==> config.mk <==
export PLATFORM = ihp-sg13g2
export DESIGN_NAME = i2s_pattern_gen
export DESIGN_NICKNAME = d
export VERILOG_FILES = /design/src/rtl/i2s_pattern_gen.sv
export SDC_FILE = /design/constraint.sdc
export NUM_CORES = 1
export LEC_CHECK = 0
export ABC_AREA = 1
export BUFFER_PORTS_ARGS = -buffer_cell sg13g2_buf_4
export CAP_MARGIN = 5
export CORE_UTILIZATION = 60
export DETAILED_ROUTE_END_ITERATION = 12
export PLACE_DENSITY = 0.81
export SYNTH_ARGS = -nofsm -noshare
export SYNTH_HDL_FRONTEND = slang
export SYNTH_SLANG_ARGS = --single-unit
==> constraint.sdc <==
create_clock -name clk -period 3.98 [get_ports clk]
set_input_delay 0.199 -clock clk [delete_from_list [all_inputs] [get_ports clk]]
set_output_delay 0.199 -clock clk [all_outputs]
set_load 0.05 [all_outputs]
==> src/rtl/i2s_pattern_gen.sv <==
// i2s_pattern_gen: I2S / TDM test-pattern source for audio-path bring-up.
// Divides clk down to a bit clock and serialises one word per channel slot,
// MSB first. The word comes from one of four pattern sources: constant,
// per-channel ramp, 32-bit Galois LFSR, or a channel-ID/frame-count tag.
// Frames always run to completion; start and stop are frame aligned.
//
// Optional build macro: I2SGEN_LJ_EN adds i_lj (left-justified framing).
//
// Ports:
//   clk, rst_n      system clock, asynchronous active-low reset
//   i_en            run request, sampled in IDLE and at each frame end
//   i_lj            (I2SGEN_LJ_EN only) 1 = left-justified framing
//   i_mode          0 const, 1 ramp, 2 LFSR, 3 channel-ID
//   i_const/i_step  constant word / ramp increment
//   o_bck           bit clock, low half first, held 0 while idle
//   o_lrck          word select (2 channels) or 1-bit frame sync (TDM)
//   o_dout          serial data, changes on the o_bck falling edge
//   o_frame_start   one-clk pulse at the start of bit 0 of each frame
//   o_busy          high while a frame is in progress
module i2s_pattern_gen #(
    parameter int WORD_W   = 24,
    parameter int SLOT_W   = 32,
    parameter int CHANNELS = 2,
    parameter int BCK_DIV  = 4
) (
    input  logic              clk,
    input  logic              rst_n,
    input  logic              i_en,
`ifdef I2SGEN_LJ_EN
    input  logic              i_lj,
`endif
    input  logic [1:0]        i_mode,
    input  logic [WORD_W-1:0] i_const,
    input  logic [WORD_W-1:0] i_step,
    output logic              o_bck,
    output logic              o_lrck,
    output logic              o_dout,
    output logic              o_frame_start,
    output logic              o_busy
);
    localparam int DW = (BCK_DIV > 2) ? $clog2(BCK_DIV) : 1;
    localparam int PW = $clog2(SLOT_W);
    localparam int CW = (CHANNELS > 2) ? $clog2(CHANNELS) : 1;
    localparam int FW = WORD_W - 8;

    localparam logic [DW-1:0] DIV_LAST  = DW'(BCK_DIV - 1);
    localparam logic [DW-1:0] DIV_HALF  = DW'(BCK_DIV / 2 - 1);
    localparam logic [PW-1:0] POS_LAST  = PW'(SLOT_W - 1);
    localparam logic [PW-1:0] POS_W     = PW'(WORD_W);
    localparam logic [CW-1:0] SLOT_LAST = CW'(CHANNELS - 1);
    localparam logic [31:0]   LFSR_MASK = 32'h8020_0003;

    typedef enum logic {IDLE, RUN} state_t;

    state_t                           state;
    logic [DW-1:0]                    div;
    logic [PW-1:0]                    pos;
    logic [CW-1:0]                    slot;
    logic [1:0]                       mode_q;
    logic [WORD_W-1:0]                const_q, step_q, sh;
    logic [CHANNELS-1:0][WORD_W-1:0]  acc;
    logic [31:0]                      lfsr;
    logic [FW-1:0]                    fcnt;
`ifdef I2SGEN_LJ_EN
    logic                             lj_q;
`endif

    // Next-bit decode: everything below describes the bit period that starts
    // on the coming edge (only meaningful when bit_edge is set).
    logic              div_end, frame_last, stop, bit_edge, first, lj_e;
    logic [PW-1:0]     np;
    logic [CW-1:0]     ns;
    logic [1:0]        mode_e;
    logic [WORD_W-1:0] const_e, word, sh_n;
    logic [FW-1:0]     fcnt_e;
    logic [31:0]       lfsr_nxt;
    logic              dout_n, lrck_n;

    always_comb begin
        div_end    = (div == DIV_LAST);
        frame_last = (state == RUN) && div_end && (pos == POS_LAST) && (slot == SLOT_LAST);
        stop       = frame_last && !i_en;
        bit_edge   = ((state == IDLE) && i_en) || ((state == RUN) && div_end && !stop);
        np = ((state == IDLE) || (pos == POS_LAST)) ? '0 : pos + 1'b1;
        ns = (state == IDLE) ? '0 :
             (pos != POS_LAST) ? slot :
             (slot == SLOT_LAST) ? '0 : slot + 1'b1;
        first = (np == '0) && (ns == '0);
        // Frame-start edge uses the live inputs; they are latched on that same edge.
        mode_e  = first ? i_mode : mode_q;
        const_e = first ? i_const : const_q;
`ifdef I2SGEN_LJ_EN
        lj_e = first ? i_lj : lj_q;
`else
        lj_e = 1'b0;
`endif
        // Frame counter bumps on the edge that also starts the next frame.
        fcnt_e   = frame_last ? fcnt + 1'b1 : fcnt;
        lfsr_nxt = lfsr[0] ? ((lfsr >> 1) ^ LFSR_MASK) : (lfsr >> 1);
        case (mode_e)
            2'd0:    word = const_e;
            2'd1:    word = acc[ns];
            2'd2:    word = lfsr[WORD_W-1:0];
            default: word = {8'(ns), fcnt_e};
        endcase
        dout_n = 1'b0;
        sh_n   = sh;
        if (np == '0) begin
            // Left-justified sends the MSB straight away; I2S sends a 0 first.
            dout_n = lj_e ? word[WORD_W-1] : 1'b0;
            sh_n   = lj_e ? (word << 1) : word;
        end else if (lj_e ? (np < POS_W) : (np <= POS_W)) begin
            dout_n = sh[WORD_W-1];
            sh_n   = sh << 1;
        end
        if (CHANNELS == 2) lrck_n = ns[0] ^ lj_e;
        else               lrck_n = first;
    end

    always_ff @(posedge clk or negedge rst_n) begin
        if (!rst_n) begin
            state         <= IDLE;
            div           <= '0;
            pos           <= '0;
            slot          <= '0;
            mode_q        <= '0;
            const_q       <= '0;
            step_q        <= '0;
            sh            <= '0;
            acc           <= '0;
            lfsr          <= 32'h0000_0001;
            fcnt          <= '0;
            o_bck         <= 1'b0;
            o_lrck        <= 1'b0;
            o_dout        <= 1'b0;
            o_frame_start <= 1'b0;
            o_busy        <= 1'b0;
`ifdef I2SGEN_LJ_EN
            lj_q          <= 1'b0;
`endif
        end else begin
            o_frame_start <= 1'b0;
            if (state == RUN) begin
                div <= div_end ? '0 : div + 1'b1;
                if (div == DIV_HALF) o_bck <= 1'b1;
                if (div_end) begin
                    o_bck <= 1'b0;
                    // Ramp channel advances once its slot has been sent.
                    if ((pos == POS_LAST) && (mode_q == 2'd1))
                        acc[slot] <= acc[slot] + step_q;
                    if (frame_last) fcnt <= fcnt + 1'b1;
                end
            end
            if (bit_edge) begin
                state         <= RUN;
                o_busy        <= 1'b1;
                pos           <= np;
                slot          <= ns;
                o_lrck        <= lrck_n;
                o_dout        <= dout_n;
                sh            <= sh_n;
                o_frame_start <= first;
                if (first) begin
                    mode_q  <= i_mode;
                    const_q <= i_const;
                    step_q  <= i_step;
`ifdef I2SGEN_LJ_EN
                    lj_q    <= i_lj;
`endif
                end
                if ((np == '0) && (mode_e == 2'd2)) lfsr <= lfsr_nxt;
            end
            if (stop) begin
                state  <= IDLE;
                o_busy <= 1'b0;
                o_lrck <= 1'b0;
                o_dout <= 1'b0;
                pos    <= '0;
                slot   <= '0;
            end
        end
    end
endmodule

==> out/results.ini <==
[outcome]
status = complete, but fails checks
violations = max-fanout violations

[sta]
finalMaxSlewViolations = 0
finalWorstSetupSlack_ns = 1.329
fin_skew_ns = 0.009757
timing.fmax_ghz = 0.3773
fin_setup_tns_ns = 0
rsz0062_at_grt = no
period_minus_slack_ns = 2.651
setup_violations = 0
tightest_slew_ns = 0.3917
hold_ws_ns = 0.02096
fin_crit_sh_pct = 66.60
max_slew_margin_pct = 84.38
fanout_violations = 1
hold_viol_final = 0

[cells_and_area]
final_layout_size_suffix_gt1_share_pct = 10.26
antenna_cells = 0
seq_area_mm2 = 0.008916
fillers = 1277
multi_input_area_mm2 = 0.007082
post-route-util_pct = 72.60
area_growth_pct = 17.51
nets = 1439

[yosys]
synth_seq_area_share_pct = 50.93
yosysMostFrequentCell = nand2_1
synth-seq-cells = 182
yosysWarningCount = 1
syn_inst = 1199
yosys.area.top_type = dfrbpq_1
synthFlopType = dfrbpq_1
synthesis.nets = 1252
synth_common_cells = 236 x nand2_1, 182 x dfrbpq_1, 157 x inv_1, 157 x o21ai_1, 103 x a21oi_1
yosysTopAreaCellShare_pct = 50.93
netlist_area_mm2 = 0.01751
ys_types = 28
yosys-top-cells-area = dfrbpq_1 51%, nand2_1 9.8%, o21ai_1 8.1%
avgSynthCellArea_um2 = 14.60

[clock_network]
cts_made_buffers = 49
cts_tree = done
root_buffer = buf_8
cts.path.max_buffers = 3
clock_sinks = 182
cts_setup_buffers = 0
cts_hold_buf = 19
cts_resized = 0
htreeDepth = 5
clk_pin_slew_ns = 0.03
worstSkewPairLatency_ns = 0.37

[worst_hold_path]
min-delay-start = i_const[12]
whs_path_depth = 3
hp-class = input pin to flip-flop
holdPathEnd = const_q[12]

[setup_path]
path_cells = buf_1 > buf_1 > buf_1 > buf_1 > o21ai_1 > and2_1 > nand2b_1 > nor2_1 > nand2_1 > nand2_1 > nand2_1 > nand2_1 > nand3_1 > nand2_1 > nand2_1 > o21ai_1 > nand2_1 > nand2_2 > nand2_1 > nand2_1 > nand2_1 > nand3_1 > nand2_1
rr_startpoint = slot
startpoint_type = flip-flop
max_stage_delay_ns = 0.24
crit_path_end_kind = flip-flop
timing.rr.end = acc[47]
critical_path_class = flip-flop to flip-flop
rrSetupSlack_ns = 1.33
critPathMaxFanout = 8
reg2reg_depth = 23
crit_family = simple AND/OR/NAND/NOR gates
cp_slowest_cell = dfrbpq_1
required_ns = 4.23
path_buf_inv = 4
arrival_ns = 2.90
critPathMostFrequentCell = nand2_1

[power]
powerDensity_mw_per_mm2 = 207.0
power.total_mw = 4.258
leakage_nw = 626.5
ir_worst_vdd_mv = 3.280

[die]
die_y_um = 205.8
core_area_mm2 = 0.02834
die_area_mm2 = 0.04236
die_x_um = 205.8
ios = 58
n_tap_cell = 0
initial_core_util_pct = 61.78
num_rows = 44

[placed_design]
post-place-ws_ns = 1.414
gp_congestion = 0.4829
place_hpwl_mm = 23.44
portBuffers = 57

[global_route]
grt_first_pass_wirelength_mm = 50.70
grt_max_degree = 17
overflow = 0
groute.usage.overall_pct = 9.975
grt_pass1_vias = 8302
antenna_found_initial = 0

[route]
wl_per_cell_um = 22.15
vias = 8224
routed_wirelength_mm = 30.87
drc = 0
metal4RoutedLength_mm = 1.063
drtIter0Drc = 457
wl_metal2_mm = 17.24
dr_wl_metal3_mm = 12.58
drt_pass1_iterations = 5
postRouteAntennaNets = 0
viasPerCell = 5.900

[run]
cap_violations = 0

==> sequential cells by signal, summed over array words and instances, names as in the netlist <==
signal         count
mode_q             2
pos                5
state              1
div                2
lfsr              32
const_q           24
slot               1
o_dout             1
sh                24
acc               48
o_bck              1
o_frame_start      1
fcnt              16
step_q            24
==> layer usage <==
layer,part of all wire (%),global-route usage [%],vias to the layer above
Metal2,56,26.27,3658
Metal5,0,0,-
Metal4,3.4,0,0
Metal1,-,-,4379
Metal3,41,14.84,187
==> worst min-delay path: stages <==
cell     delay (ns)
buf_4          0.05
inv_1          0.04
o21ai_1        0.06
==> through the flow <==
stage                     instance area (um2)  cells
final                                   20580   1394
after CTS                               20430   1385
after floorplan                         17510   1199
after global routing                    20580   1394
after global placement                  18560   1307
after detailed placement                18560   1307
==> final cells by class <==
cell class                 count  area share [%]
clock buffer                  49           7.310
timing repair buffer         195           10.15
clock inverter                10          0.2646
multi-input combinational    792           34.42
sequential                   182           43.33
inverter                     166           4.524
==> layout by cell type (no fill, tap or decap), drive strengths merged, types with 25 or more instances in the layout <==
cell type | Yosys | final
nand2 | 245 | 245
buf | 59 | 216
dfrbpq | 182 | 182
inv | 166 | 176
o21ai | 157 | 157
nor2 | 113 | 113
a21oi | 103 | 103
nand3 | 39 | 39
dlygate4sd3 | 0 | 28
a22oi | 25 | 25
==> worst max-delay path by stage <==
stage               slack [ns]       to  cells after the start  startpoint
finish                    1.33  acc[47]                     23        slot
global route              0.96  acc[23]                     29        slot
CTS                       1.35   sh[15]                     34      pos[1]
detailed placement        1.41  acc[23]                     29        slot
global placement          1.51  acc[46]                     21        slot
floorplan                 1.65  acc[23]                     30        slot
==> cell families after synthesis <==
logic type / count (synthesis) / synth area share, %
AOI/OAI and AO/OA: 293 / 15.64
DFF: 182 / 50.93
muxes: 14 / 1.451
xor gates and xnor gates: 43 / 3.565
and+or+nand+nor: 442 / 19.78
buffers and inverters: 225 / 8.633
==> report_power, final <==
part	switching [mW]	internal, mW
clock	0.575	1.20
combinational	0.0354	0.0438
sequential	0	2.40
Note: power is estimated with default switching activity, not from simulation.
